**config.mk**
```make
export PLATFORM = asap7
export DESIGN_NAME = ps2_key_decoder
export DESIGN_NICKNAME = d
export VERILOG_FILES = /design/src/rtl/ps2_pkg.sv /design/src/rtl/ps2_rx_frame.sv /design/src/rtl/ps2_key_decoder.sv
export SDC_FILE = /design/constraint.sdc
export NUM_CORES = 1
export LEC_CHECK = 0
export ABC_CLOCK_PERIOD_IN_PS = 430
export BUFFER_PORTS_ARGS = -buffer_cell BUFx2_ASAP7_75t_R
export CORE_MARGIN = 1.2
export CORE_UTILIZATION = 45
export CORNER = TC
export CTS_BUF_LIST = BUFx8_ASAP7_75t_R
export DETAILED_ROUTE_END_ITERATION = 12
export GPL_ROUTABILITY_DRIVEN = 0
export HOLD_SLACK_MARGIN = 3.0
export SETUP_SLACK_MARGIN = 40.0
export SYNTH_ARGS = -nofsm -noshare
export SYNTH_HDL_FRONTEND = slang
export SYNTH_HIERARCHICAL = 1
export SYNTH_MINIMUM_KEEP_SIZE = 0
export SYNTH_SLANG_ARGS = --single-unit
```
**constraint.sdc**
```tcl
# times in ps, capacitances in fF
create_clock -name clk -period 430 [get_ports clk]
set_input_delay 0 -clock clk [delete_from_list [all_inputs] [get_ports clk]]
set_output_delay 0 -clock clk [all_outputs]
set_load 2 [all_outputs]
```
**src/rtl/ps2_pkg.sv**
```systemverilog
// Shared definitions for the PS/2 keyboard receive path: frame states and
// the scancode bytes that the decoder treats specially.
package ps2_pkg;

   typedef enum logic [1:0] {
      IDLE   = 2'd0,
      DATA   = 2'd1,
      PARITY = 2'd2,
      STOP   = 2'd3
   } frameState_e;

   localparam logic [7:0] PS2_EXT    = 8'hE0;
   localparam logic [7:0] PS2_BRK    = 8'hF0;
   localparam logic [7:0] PS2_BAT    = 8'hAA;
   localparam logic [7:0] PS2_ACK    = 8'hFA;
   localparam logic [7:0] PS2_ECHO   = 8'hEE;
   localparam logic [7:0] PS2_RESEND = 8'hFE;
   localparam logic [7:0] PS2_ERR0   = 8'h00;
   localparam logic [7:0] PS2_ERR1   = 8'hFF;

   // Keyboard status/response bytes that never represent a key.
   function automatic logic isDiscard(input logic [7:0] code);
      return (code == PS2_BAT)  || (code == PS2_ACK)    ||
             (code == PS2_ECHO) || (code == PS2_RESEND) ||
             (code == PS2_ERR0) || (code == PS2_ERR1);
   endfunction

endpackage

```
**src/rtl/ps2_rx_frame.sv**
```systemverilog
// PS/2 line conditioning and frame receiver: synchronises and filters the
// PS/2 clock, shifts in one 11-bit frame and validates start/parity/stop.
module ps2_rx_frame #(
   parameter int FILTER_LEN     = 8,
   parameter int TIMEOUT_CYCLES = 100000
) (
   input  logic       clk,
   input  logic       rst_n,
   input  logic       ps2CLK,
   input  logic       ps2DATA,
   output logic [7:0] rxByte,
   output logic       byteValid,
   output logic       err
);
   import ps2_pkg::*;

   localparam int FW = $clog2(FILTER_LEN + 1);
   localparam int TW = $clog2(TIMEOUT_CYCLES + 1);

   logic [1:0]   clkSync;
   logic [1:0]   dataSync;
   logic         clkS;
   logic         dataS;
   logic         filtClk;
   logic         filtClkPrev;
   logic [FW-1:0] filtCnt;
   logic         strobe;

   frameState_e  state, stateNext;
   logic [2:0]   bitCnt, bitCntNext;
   logic [7:0]   shiftReg, shiftNext;
   logic         parBit, parNext;
   logic         validNext, errNext;
   logic [TW-1:0] toCnt;
   logic         timeoutHit;

   assign clkS  = clkSync[1];
   assign dataS = dataSync[1];

   // Two-flop synchronisers; idle PS/2 lines are high, so reset to 1.
   always_ff @(posedge clk or negedge rst_n) begin
      if (!rst_n) begin
         clkSync  <= 2'b11;
         dataSync <= 2'b11;
      end else begin
         clkSync  <= {clkSync[0], ps2CLK};
         dataSync <= {dataSync[0], ps2DATA};
      end
   end

   // The filtered clock only follows the line after FILTER_LEN consecutive
   // disagreeing samples, so short glitches never produce a strobe.
   always_ff @(posedge clk or negedge rst_n) begin
      if (!rst_n) begin
         filtClk     <= 1'b1;
         filtClkPrev <= 1'b1;
         filtCnt     <= '0;
      end else begin
         filtClkPrev <= filtClk;
         if (clkS != filtClk) begin
            if (filtCnt == FW'(FILTER_LEN - 1)) begin
               filtClk <= clkS;
               filtCnt <= '0;
            end else begin
               filtCnt <= filtCnt + FW'(1);
            end
         end else begin
            filtCnt <= '0;
         end
      end
   end

   assign strobe = filtClkPrev & ~filtClk;

   // A strobe in the terminal-count cycle wins, so the timeout is masked by it.
   assign timeoutHit = (state != IDLE) && !strobe &&
                       (toCnt == TW'(TIMEOUT_CYCLES - 1));

   always_comb begin
      stateNext  = state;
      bitCntNext = bitCnt;
      shiftNext  = shiftReg;
      parNext    = parBit;
      validNext  = 1'b0;
      errNext    = 1'b0;
      if (strobe) begin
         case (state)
            IDLE: begin
               if (!dataS) begin
                  stateNext  = DATA;
                  bitCntNext = 3'd0;
               end
            end
            DATA: begin
               shiftNext = {dataS, shiftReg[7:1]};
               if (bitCnt == 3'd7) begin
                  stateNext = PARITY;
               end else begin
                  bitCntNext = bitCnt + 3'd1;
               end
            end
            PARITY: begin
               parNext   = dataS;
               stateNext = STOP;
            end
            STOP: begin
               if (dataS && (^{shiftReg, parBit})) begin
                  validNext = 1'b1;
               end else begin
                  errNext = 1'b1;
               end
               stateNext = IDLE;
            end
            default: stateNext = IDLE;
         endcase
      end else if (timeoutHit) begin
         stateNext = IDLE;
         errNext   = 1'b1;
      end
   end

   always_ff @(posedge clk or negedge rst_n) begin
      if (!rst_n) begin
         state     <= IDLE;
         bitCnt    <= 3'd0;
         shiftReg  <= 8'h00;
         parBit    <= 1'b0;
         byteValid <= 1'b0;
         err       <= 1'b0;
         toCnt     <= '0;
      end else begin
         state     <= stateNext;
         bitCnt    <= bitCntNext;
         shiftReg  <= shiftNext;
         parBit    <= parNext;
         byteValid <= validNext;
         err       <= errNext;
         if ((state == IDLE) || strobe || timeoutHit) begin
            toCnt <= '0;
         end else begin
            toCnt <= toCnt + TW'(1);
         end
      end
   end

   assign rxByte = shiftReg;

endmodule

```
**src/rtl/ps2_key_decoder.sv**
```systemverilog
// PS/2 keyboard front end: strips E0/F0 prefixes from received bytes and
// emits one-cycle make/break events with a held {extended, code} value.
module ps2_key_decoder #(
   parameter int FILTER_LEN     = 8,
   parameter int TIMEOUT_CYCLES = 100000
) (
   input  logic       clk,
   input  logic       rst_n,
   input  logic       ps2CLK,
   input  logic       ps2DATA,
   output logic [8:0] pressedKey,
   output logic       pressed,
   output logic       released,
   output logic       frameErr
);
   import ps2_pkg::*;

   logic [7:0] rxByte;
   logic       byteValid;
   logic       rxErr;
   logic       ext;
   logic       brk;

   ps2_rx_frame #(
      .FILTER_LEN    (FILTER_LEN),
      .TIMEOUT_CYCLES(TIMEOUT_CYCLES)
   ) u_rx (
      .clk      (clk),
      .rst_n    (rst_n),
      .ps2CLK   (ps2CLK),
      .ps2DATA  (ps2DATA),
      .rxByte   (rxByte),
      .byteValid(byteValid),
      .err      (rxErr)
   );

   // pressedKey only changes on a real key event so the slow consumer can
   // sample it at leisure; a broken frame also abandons any pending prefix.
   always_ff @(posedge clk or negedge rst_n) begin
      if (!rst_n) begin
         pressedKey <= 9'h000;
         pressed    <= 1'b0;
         released   <= 1'b0;
         frameErr   <= 1'b0;
         ext        <= 1'b0;
         brk        <= 1'b0;
      end else begin
         pressed  <= 1'b0;
         released <= 1'b0;
         frameErr <= rxErr;
         if (rxErr) begin
            ext <= 1'b0;
            brk <= 1'b0;
         end else if (byteValid) begin
            if (rxByte == PS2_EXT) begin
               ext <= 1'b1;
            end else if (rxByte == PS2_BRK) begin
               brk <= 1'b1;
            end else if (isDiscard(rxByte)) begin
               ext <= 1'b0;
               brk <= 1'b0;
            end else begin
               pressedKey <= {ext, rxByte};
               pressed    <= ~brk;
               released   <= brk;
               ext        <= 1'b0;
               brk        <= 1'b0;
            end
         end
      end
   end

endmodule

```
* Word-level counts from Yosys, hierarchy flattened
Cells that the tools add are included.
** Storage, ports and cells
- Register bits :: 57
- Input port bits :: 4
- Logic and storage cells :: 110
** Operators by class
- Add/subtract/negate cells :: 3
- Equality and inequality tests :: 20
- Muxes and demuxes :: 36
- Bitwise gates (word level) :: 7
- Reduce and logical (&&, ||, !) cells :: 26
** Operators by type and width (count)
- $eq A8 B8 Y1 const B :: 7
- $mux W1 :: 25
- $add A17 B1 Y17 const B :: 1
- $eq A17 B17 Y1 const B :: 1
- $mux W17 :: 1
- $reduce_and A2 Y1 :: 5
- $reduce_xor A9 Y1 :: 1
- $logic_not A8 Y1 :: 1
- $mux W2 :: 4
- $mux W4 :: 2
- $pmux W2 S4 :: 1
- $reduce_bool A2 Y1 :: 4
- $logic_or A1 B1 Y1 :: 7
- $mux W3 :: 2
- $ne A3 B3 Y1 const B :: 2
- $not A1 Y1 :: 6
- $pmux W3 S2 :: 1
- $reduce_and A5 Y1 :: 1
- $add A4 B1 Y4 const B :: 1
- $eq A2 B2 Y1 const B :: 2
- $eq A4 B3 Y1 const B :: 1
- $ne A2 B2 Y1 const B :: 2
- $reduce_and A4 Y1 :: 1
- $add A3 B1 Y3 const B :: 1
- other kinds (10) :: 12

* Longest topological paths before layout
Gate-level depths: netlist of run 1.
- Depth in word-level cells :: 11
- Gate-level depth with buffers :: 7
- Depth with buffers taken out :: 6

* Hierarchy
Netlist of run 1, hierarchy kept.
** By module, submodules not included
- ps2_rx_frame :: times used 1, cells each 192, area an instance 29.904 µm², seq. area each 16.300 µm²
- ps2_key_decoder :: times used 1, cells each 70, area an instance 9.973 µm², seq. area each 5.307 µm²

* Worst setup path after synthesis of run 1
OpenSTA, ideal clock, no wires.
- Kind :: register to register
- Start point :: register u_rx.toCnt[0]
- End point :: register u_rx.toCnt[16]
- Library setup time :: 18.5 ps
- Data arrival time :: 320.3 ps
- Data required time :: 411.5 ps
- Path slack :: 91.2 ps
- Cell stages (with the launch flop) :: 7
- Clock period less this slack :: 338.8 ps
- Cells stage by stage :: DFFASRHQNx1 OR5x1 OR5x1 OR3x1 OR3x1 XNOR2x1 AND2x4
** On the way
- Word-level cells in the longest chain between the ends :: 4
** Ends and longest elaborated chain
- start, declared :: line ps2_rx_frame.sv:34 : logic [TW-1:0] toCnt;
- start signal, assigned :: line ps2_rx_frame.sv:141 : toCnt <= toCnt + TW'(1);
- parallel branches: the longest is 3 deep, another holds $add A17 B1 Y17
- $mux W17 * :: line ps2_rx_frame.sv:138 : if ((state == IDLE) || strobe || timeoutHit) begin
Mark *: on every way between the ends.
A chain may end at the register's enable or synchronous reset.

* Final worst setup path of run 1
Ends and elaborated chain as after synthesis.

==> results of run 1 <==
## worst max-delay path: cells and delay by family (launching register included)
| kind | cells | cell delay [ps] |
|---|---|---|
| simple gates | 5 | 246 |
| xor+xnor | 1 | 16 |
| flops | 1 | 75 |
## path summary, 6_finish.rpt
check | start | to | slack (ps) | cells past startpoint
max in group asynchronous | rst_n | u_rx/bitCnt[0] | 359 | 5
min reg2reg | u_rx/dataSync[0] | u_rx/dataSync[1] | 47 | 1
max reg2reg | u_rx/toCnt[0] | u_rx/toCnt[16] | 75 | 6
min | rst_n | frameErr | 17 | 5
max | u_rx/toCnt[0] | u_rx/toCnt[16] | 75 | 6
min in group clk | ps2DATA | u_rx/dataSync[0] | 17 | 5
## cell type report
cell class              count  area [um2]
inverters                  43        1.88
fillers                   492        37.7
multi-input cells         154        15.7
clock inverters             5       0.350
tie cells                  57        2.49
flip-flops and latches     57        21.6
clock buffers              11        1.92
well taps                  68        1.98
repair buffers             29        2.13
## layer usage
metal / vias up / share of wire (%) / wire length (um) / GRT usage [%]
M1: 979 / - / - / -
M2: 1410 / 39 / 237 / 13.2
M3: 90 / 52 / 313 / 11.7
M4: 15 / 6.4 / 39 / 1.77
M5: 0 / 2.6 / 16 / 2.24
M6: 0 / 0 / 0 / 0
M7: - / 0 / 0 / 0
## sequential cells by signal, summed over array words and instances (netlist names), 2 cells and up
name / cells
u_rx/toCnt: 17
pressedKey: 9
u_rx/dataSync: 2
u_rx/filtCnt: 4
u_rx/bitCnt: 3
u_rx/state: 2
u_rx/rxByte: 8
u_rx/clkSync: 2
## power by group
part	total [mW]	internal, mW	switching (mW)	leakage, nW
registers	0.171	0.141	0.0292	8.59
clock network	0.152	0.0902	0.0618	2.98
logic	0.175	0.0937	0.0817	20.9
total	0.498	0.325	0.173	32.4
## logic make-up after synthesis
group	Yosys count	share of synthesized area, %
xor gates and xnor gates	13	5.27
and+or+nand+nor	99	22.8
DFF	57	54.2
buffers and inverters	49	6.18
other	2	0.219
AOI/OAI and AO/OA	42	11.3
## metrics by stage
step           instances  instance area (um2)  setup WS, ps  utilization, %  hold WS [ps]
5_1_grt              424                 48.1          63.1            56.1          15.6
3_3_place_gp         395                 44.9          79.4            52.3          5.52
6_report             424                 48.1          74.7            56.1          16.9
4_1_cts              424                 48.1          73.7            56.1          15.9
3_5_place_dp         395                 44.9          77.1            52.3          5.50
2_1_floorplan        317                 42.3          91.2               -         -26.7
## placed cells by master, fill, tap and decap left out, types with 2 or more instances in the layout
cell and instances:
AND4x1_ASAP7_75t_R 4, INVx3_ASAP7_75t_R 2, TIEHIx1_ASAP7_75t_R 57, AO21x2_ASAP7_75t_R 3
NAND2x1_ASAP7_75t_R 22, DFFASRHQNx1_ASAP7_75t_R 57, XOR2x2_ASAP7_75t_R 5, OR2x2_ASAP7_75t_R 8
NOR2x1_ASAP7_75t_R 6, AOI21x1_ASAP7_75t_R 7, AND3x1_ASAP7_75t_R 27, OR3x1_ASAP7_75t_R 14
AO21x1_ASAP7_75t_R 8, OR5x1_ASAP7_75t_R 4, OAI21x1_ASAP7_75t_R 4, AND2x2_ASAP7_75t_R 7
INVx1_ASAP7_75t_R 43, OR4x1_ASAP7_75t_R 2, XNOR2x2_ASAP7_75t_R 7, INVx2_ASAP7_75t_R 2
OA21x2_ASAP7_75t_R 12, OA211x2_ASAP7_75t_R 4, BUFx8_ASAP7_75t_R 11, BUFx2_ASAP7_75t_R 28
==> results list, run 1 <==
* Outcome: finished, final reports clean
- Initial standard-cell utilization of the core: 46.5%
- Standard cell core area: 85.8 um2
* Largest vdd supply drop: between 4000 and 5000 uV
- In this run the deepest clock path goes through 2 buffers.
- RSZ-0062 raised after global routing: no
- The first global-routing pass estimated 1.05 mm of wire.
* DIE WIDTH: about 12 um
- Setup violations remaining at the end of the flow were counted as 0.
* Placement row count: 34
- Along the worst path, the maximum fanout reaches 6.
- The largest individual stage delay along the critical path comes from the cell DFFASRHQNx1_ASAP7_75t_R.
- Detailed-routing iteration count for the pre-antenna-repair pass: 3
* Final routed DRC violation total: 0
- Share of synthesized area occupied by flip-flops and latches: 54.2%
- During I/O placement, the number of pins put on the boundary was 16.
* H-tree depth: 3
* Library cell occupying the most area in the post-synthesis netlist: DFFASRHQNx1_ASAP7_75t_R
- Post-layout total power: between 0.4 and 0.5 mW
* Avg WL per Cell: between 1 and 1.5 um
* Leakage power summed over all cells: 32.4 nW
- At the later pin of the worst-skew pair, clock insertion delay measures approximately 52 ps.
- The clock net in this run drives a total of 57 sinks.
- The number of global-route vias before repair came to about 2300.
- Cell-by-cell listing of the critical path: OR5x1 -> OR5x1 -> OR3x1 -> OR3x1 -> XNOR2x1 -> AND2x4
- Measured along the y axis, the die boundary spans 11.8 um.
- Headroom to the max-slew limit came out at between 50% and 60%.
- After clock tree synthesis, the clock-pin slew on the worst setup and hold paths is approximately 14 ps.
- Clock tree root driver cell: BUFx8_ASAP7_75t_R
* Worst endpoint required time: 464 ps
- Async set-reset flop share out of synthesis: 100%
* Gates resized, CTS repair: 0
- Worst setup path category: reg -> reg
- DP Wirelength: 421 um
* Number of warnings printed during yosys synthesis: 33
* Aggregate global routing overflow: 0
- CTS tree: built
- The worst setup path is launched from a flop.
- Sum Neg Setup Slack: 0 ps
* Leading register cell type out of synthesis: DFFASRHQNx1_ASAP7_75t_R
- Crit. End Element: flop
- The clock period could shrink to roughly 360 ps.
* GRT Resource Usage Total: under 10%
- Gate count after technology mapping: around 260
- Synthesis inferred 57 register bits.
* First-iteration detailed-routing DRC count: between 50 and 60
- Main area contributors after synthesis: DFFASRHQNx1_ASAP7_75t_R, AND3x1_ASAP7_75t_R, NAND2x1_ASAP7_75t_R
- Max Slew Vio Count: 0
* Cell Area, Synth: ~40 um2
* Final worst path period share: between 80 and 90%
- Critical Path Max Stage Delay: 75 ps
- Buffers inserted during clock tree synthesis total 9.
- For the worst setup path, the data arrival time is about 400 ps.
- Commonest cells in the synthesized netlist: DFFASRHQNx1_ASAP7_75t_R, INVx1_ASAP7_75t_R, AND3x1_ASAP7_75t_R, NAND2x1_ASAP7_75t_R, OR3x1_ASAP7_75t_R
- Hold/Removal Path Class: in -> async
- Average footprint of a synthesized cell: 0.152 um2
- The count of nets left with antenna violations once routing finished came out at 0.
* Setup skew after layout: ~2.7 ps
* Total power density per cell area: between 10000 and 15000 mW/mm2
- Entering global routing, the biggest net connects 32 pins.
* Number of max-cap violations: 0
* Worst slew pin tran: ~140 ps
- The repair_antennas step left the layout with diodes totalling 0.
- Area share of the largest cell type after synthesis: a little over half
* Final Routed Wirelength: roughly 600 um
* Setup repair bufs after CTS: 0
* Most repeated cell in the gate-level netlist after synthesis: DFFASRHQNx1_ASAP7_75t_R
- Dividing the detail-routed via count by the number of cells gives about 6.
* Maximum clock frequency: 2810 MHz
- NumNets Final: between 300 and 400
- During placement, the flow inserted port buffers numbering 15.
- In this run, distinct cell masters in the synthesized netlist total 32.
* Count of endpoints failing hold in the final timing report: 0
* # hold bufs at CTS: 13
- Layout cell share with drive strength beyond 1: about a quarter
* Area Overhead vs Synth: 20.6%
- Vias: about 2500
- Area of the die: around 140 um2
(Power assumes the default switching activity.)
==> inputs of run 2 (changes only) <==
--- a/config.mk
+++ b/config.mk
@@ -5,7 +5,8 @@
 export SDC_FILE = /design/constraint.sdc
 export NUM_CORES = 1
 export LEC_CHECK = 0
-export ABC_CLOCK_PERIOD_IN_PS = 430
+export ABC_AREA = 1
+export ABC_CLOCK_PERIOD_IN_PS = 310
 export BUFFER_PORTS_ARGS = -buffer_cell BUFx2_ASAP7_75t_R
 export CORE_MARGIN = 1.2
 export CORE_UTILIZATION = 45
@@ -14,6 +15,7 @@
 export DETAILED_ROUTE_END_ITERATION = 12
 export GPL_ROUTABILITY_DRIVEN = 0
 export HOLD_SLACK_MARGIN = 3.0
+export PLACE_DENSITY = 0.66
 export SETUP_SLACK_MARGIN = 40.0
 export SYNTH_ARGS = -nofsm -noshare
 export SYNTH_HDL_FRONTEND = slang
==> constraint.sdc (replaced) <==
# times in ps, capacitances in fF
create_clock -name clk -period 310 [get_ports clk]
set_input_delay 0 -clock clk [delete_from_list [all_inputs] [get_ports clk]]
set_output_delay 0 -clock clk [all_outputs]
set_load 2 [all_outputs]
==> results list, run 2 <==
* Outcome: finished, final reports clean
- Commonest cells in the synthesized netlist: DFFASRHQNx1_ASAP7_75t_R, INVx1_ASAP7_75t_R, NAND2x1_ASAP7_75t_R, NOR2x1_ASAP7_75t_R, OAI21x1_ASAP7_75t_R
- Clock transition at path regs: about 15 ps
* H-tree depth: 3
- The number of different library cells used by synthesis comes to 32.
* Worst endpoint required time: approximately 340 ps
* Avg WL per Cell: 1.45 um
- Cell area after layout: between 50 and 60 um2
* Most repeated cell in the gate-level netlist after synthesis: DFFASRHQNx1_ASAP7_75t_R
* Number of max-cap violations: 0
- IR analysis of the VDD net gives a maximum drop of ~4300 uV.
- Vias: approximately 3100
* Aggregate global routing overflow: 0
* Worst setup path category: reg -> reg
- R2R cell count: 6
* Placement row count: 38
- STA classifies the critical path endpoint as a flop.
* Final routed DRC violation total: 0
- TritonCTS built the clock tree.
- Number of warnings printed during yosys synthesis: 33
* Number of primary I/O pins: 16
- For this run, the total global-route usage over all layers was measured as roughly 6%.
- In the synthesized netlist the async set-or-reset flop fraction comes to 100%.
- Cell Area, Synth: between 40 and 50 um2
- Derived from the worst setup path, the maximum achievable clock frequency is ~3700 MHz.
- Pre-CTS setup slack: about 26 ps
- Main area contributors after synthesis: DFFASRHQNx1_ASAP7_75t_R, NAND2x1_ASAP7_75t_R, NOR2x1_ASAP7_75t_R
* Count of endpoints failing setup in the final report: 0
- The clock arrives with around 3.4 ps of skew.
* First-iteration detailed-routing DRC count: between 50 and 60
* DIE WIDTH: ~13 um
- In the synthesized netlist, the number of instances is around 340.
* Pin count of the biggest net entering global routing: 32
- Number of CTS-inserted buffers: 9
* Min setup slack post-route: approximately 43 ps
* Most used cells in the layout excluding fill and tap cells: DFFASRHQNx1_ASAP7_75t_R, TIEHIx1_ASAP7_75t_R, INVx1_ASAP7_75t_R, NAND2x1_ASAP7_75t_R, NOR2x1_ASAP7_75t_R
- The area growth from synthesis to layout is 19.4%.
* Worst slew pin tran: ~140 ps
- RSZ-0062 raised after global routing: yes
* Area share of the largest cell type after synthesis: a little over two fifths
- The clock net in this run drives a total of 57 sinks.
- The clock passes through at most 2 buffers.
* Type of origin of the critical path: flop
- The register with the most flip-flops in the final layout is u_rx/toCnt.
- Post-route core utilization: 55.4%
* Total placed instance area: between 50 and 60 um2
- In the final layout, the share of cells above drive strength 1 is between 30% and 40%.
- In this run the remaining antenna-violating nets after routing total 0.
* Sum Neg Setup Slack: 0 ps
- Floorplan die height: ~13 um
* Hold/Removal Path Class: in -> reg
- Headroom to the max-slew limit came out at a little under three fifths.
* CP max stage cell: DFFASRHQNx1_ASAP7_75t_R
- Instance count along the most critical hold path: 5
- Library cell occupying the most area in the post-synthesis netlist: DFFASRHQNx1_ASAP7_75t_R
- IO Port Bufs: 15
* Vias per cell: 5.83
- The first TritonRoute pass finished after 3 iterations.
- Post-layout total power: 0.671 mW
- Leading register cell type out of synthesis: DFFASRHQNx1_ASAP7_75t_R
- For this run, the post-layout net count is between 400 and 500.
- The number of global-route vias before repair was 2925.
- The HPWL after detailed placement is around 540 um.
* Final Routed Wirelength: 762 um
* Initial standard-cell utilization of the core: a little under half
* Cell-by-cell listing of the critical path: NOR2x1 -> AND2x2 -> AND3x4 -> NAND3x2 -> NAND2x2 -> AOI21x1
- Total power density per cell area: approximately 11000 mW/mm2
- Area of the die: roughly 170 um2
- Once layout is complete, the cells apart from fillers number around 530.
* Number of flip-flops under the largest register name: 17
* Final critical-path required period: 267 ps
- Placed cells: just under 500
- Yosys reg bits: 57
* Final worst path period share: between 80% and 90%
- # diodes: 0
- Critical Path Max Stage Delay: 70 ps
- Along the worst path, the maximum fanout reaches 10.
* Count of endpoints failing hold in the final timing report: 0
- Max Slew Vio Count: 0
* First-pass GRT wire length: 1.31 mm
- After synthesis, the mean cell area works out to about 0.15 um2.
* Leakage power summed over all cells: approximately 46 nW
- Hold slack final: roughly 16 ps
- After floorplanning, the core was sized to cover roughly 110 um2.
* Source-to-sink clock delay at the later pin of the worst-skew pair: approximately 53 ps
- Clock tree root driver cell: BUFx8_ASAP7_75t_R
- For the worst setup path, the data arrival time is 299 ps.
- Sequential cells were found to cover between 40% and 50% of the synthesized design area.
run 2: cell types whose count changed in the layout (fill, tap and decap cells not counted), sizes merged, moves of 8 or more:
cell / before / now
NAND2: 23 / 47
NOR2: 6 / 37
AND2: 8 / 17
BUF: 40 / 55
NAND3: 1 / 13
AND3: 28 / 17
OR2: 8 / 0
OAI21: 4 / 19
INV: 48 / 65
run 2: routing by layer:
metal / routed length [um] / global-route usage [%] / part of all wire, % / up-vias
M7: 0 / 0 / 0 / -
M6: 0 / 0 / 0 / 0
M5: 19 / 2.12 / 2.5 / 0
M4: 35 / 1.39 / 4.6 / 16
M3: 395 / 12.1 / 52 / 95
M2: 311 / 13.5 / 41 / 1733
M1: - / - / - / 1228
run 2: final cells by class:
type	count	area [um2]
timing repair buffer	46	3.79
inverter	58	2.77
clock inverter	7	0.671
tap	76	2.22
multi-input combinational	217	24.4
sequential	57	21.6
tie	57	2.49
clock buffer	9	1.57
fill	588	48.0
run 2: logic make-up after synthesis:
| kind of cell | Yosys count | synth area share [%] |
|---|---|---|
| compound gates | 53 | 11.4 |
| xor+xnor | 11 | 3.54 |
| buf+inv | 65 | 7.58 |
| flops | 57 | 43.3 |
| other cells | 2 | 0.175 |
| simple gates | 153 | 33.9 |
run 2: worst max-delay path: cells and delay by family (launching register included):
kind	cells	cell delay, ps
AND/OR/NAND/NOR	5	151
flip-flops	1	70
AO/OA/AOI/OAI	1	22
run 2: worst paths after layout:
check / startpoint / end / slack, ps
setup / recovery: u_rx/toCnt[2] / u_rx/toCnt[5] / 43
hold / removal: ps2DATA / u_rx/dataSync[0] / 16
setup reg to reg: u_rx/toCnt[2] / u_rx/toCnt[5] / 43
hold reg to reg: u_rx/clkSync[0] / u_rx/clkSync[1] / 45
max in group asynchronous: rst_n / u_rx/toCnt[11] / 232
min in group asynchronous: rst_n / u_rx/err / 22
run 2: repair_timing:
action | 4_1_cts | 5_1_grt
pin swaps | 1 | 1
resized for setup | 7 | 1
hold buffers | 13 | 0
hold endpoints to repair | 33 | 0
setup buffers | 2 | 6
setup endpoints to repair | 20 | 14
run 2: power breakdown:
group | switching [mW] | leakage [nW] | internal [mW] | total [mW]
clock | 0.100 | 2.97 | 0.111 | 0.211
combinational | 0.168 | 34.2 | 0.0931 | 0.262
sequential | 0.0260 | 8.36 | 0.172 | 0.198
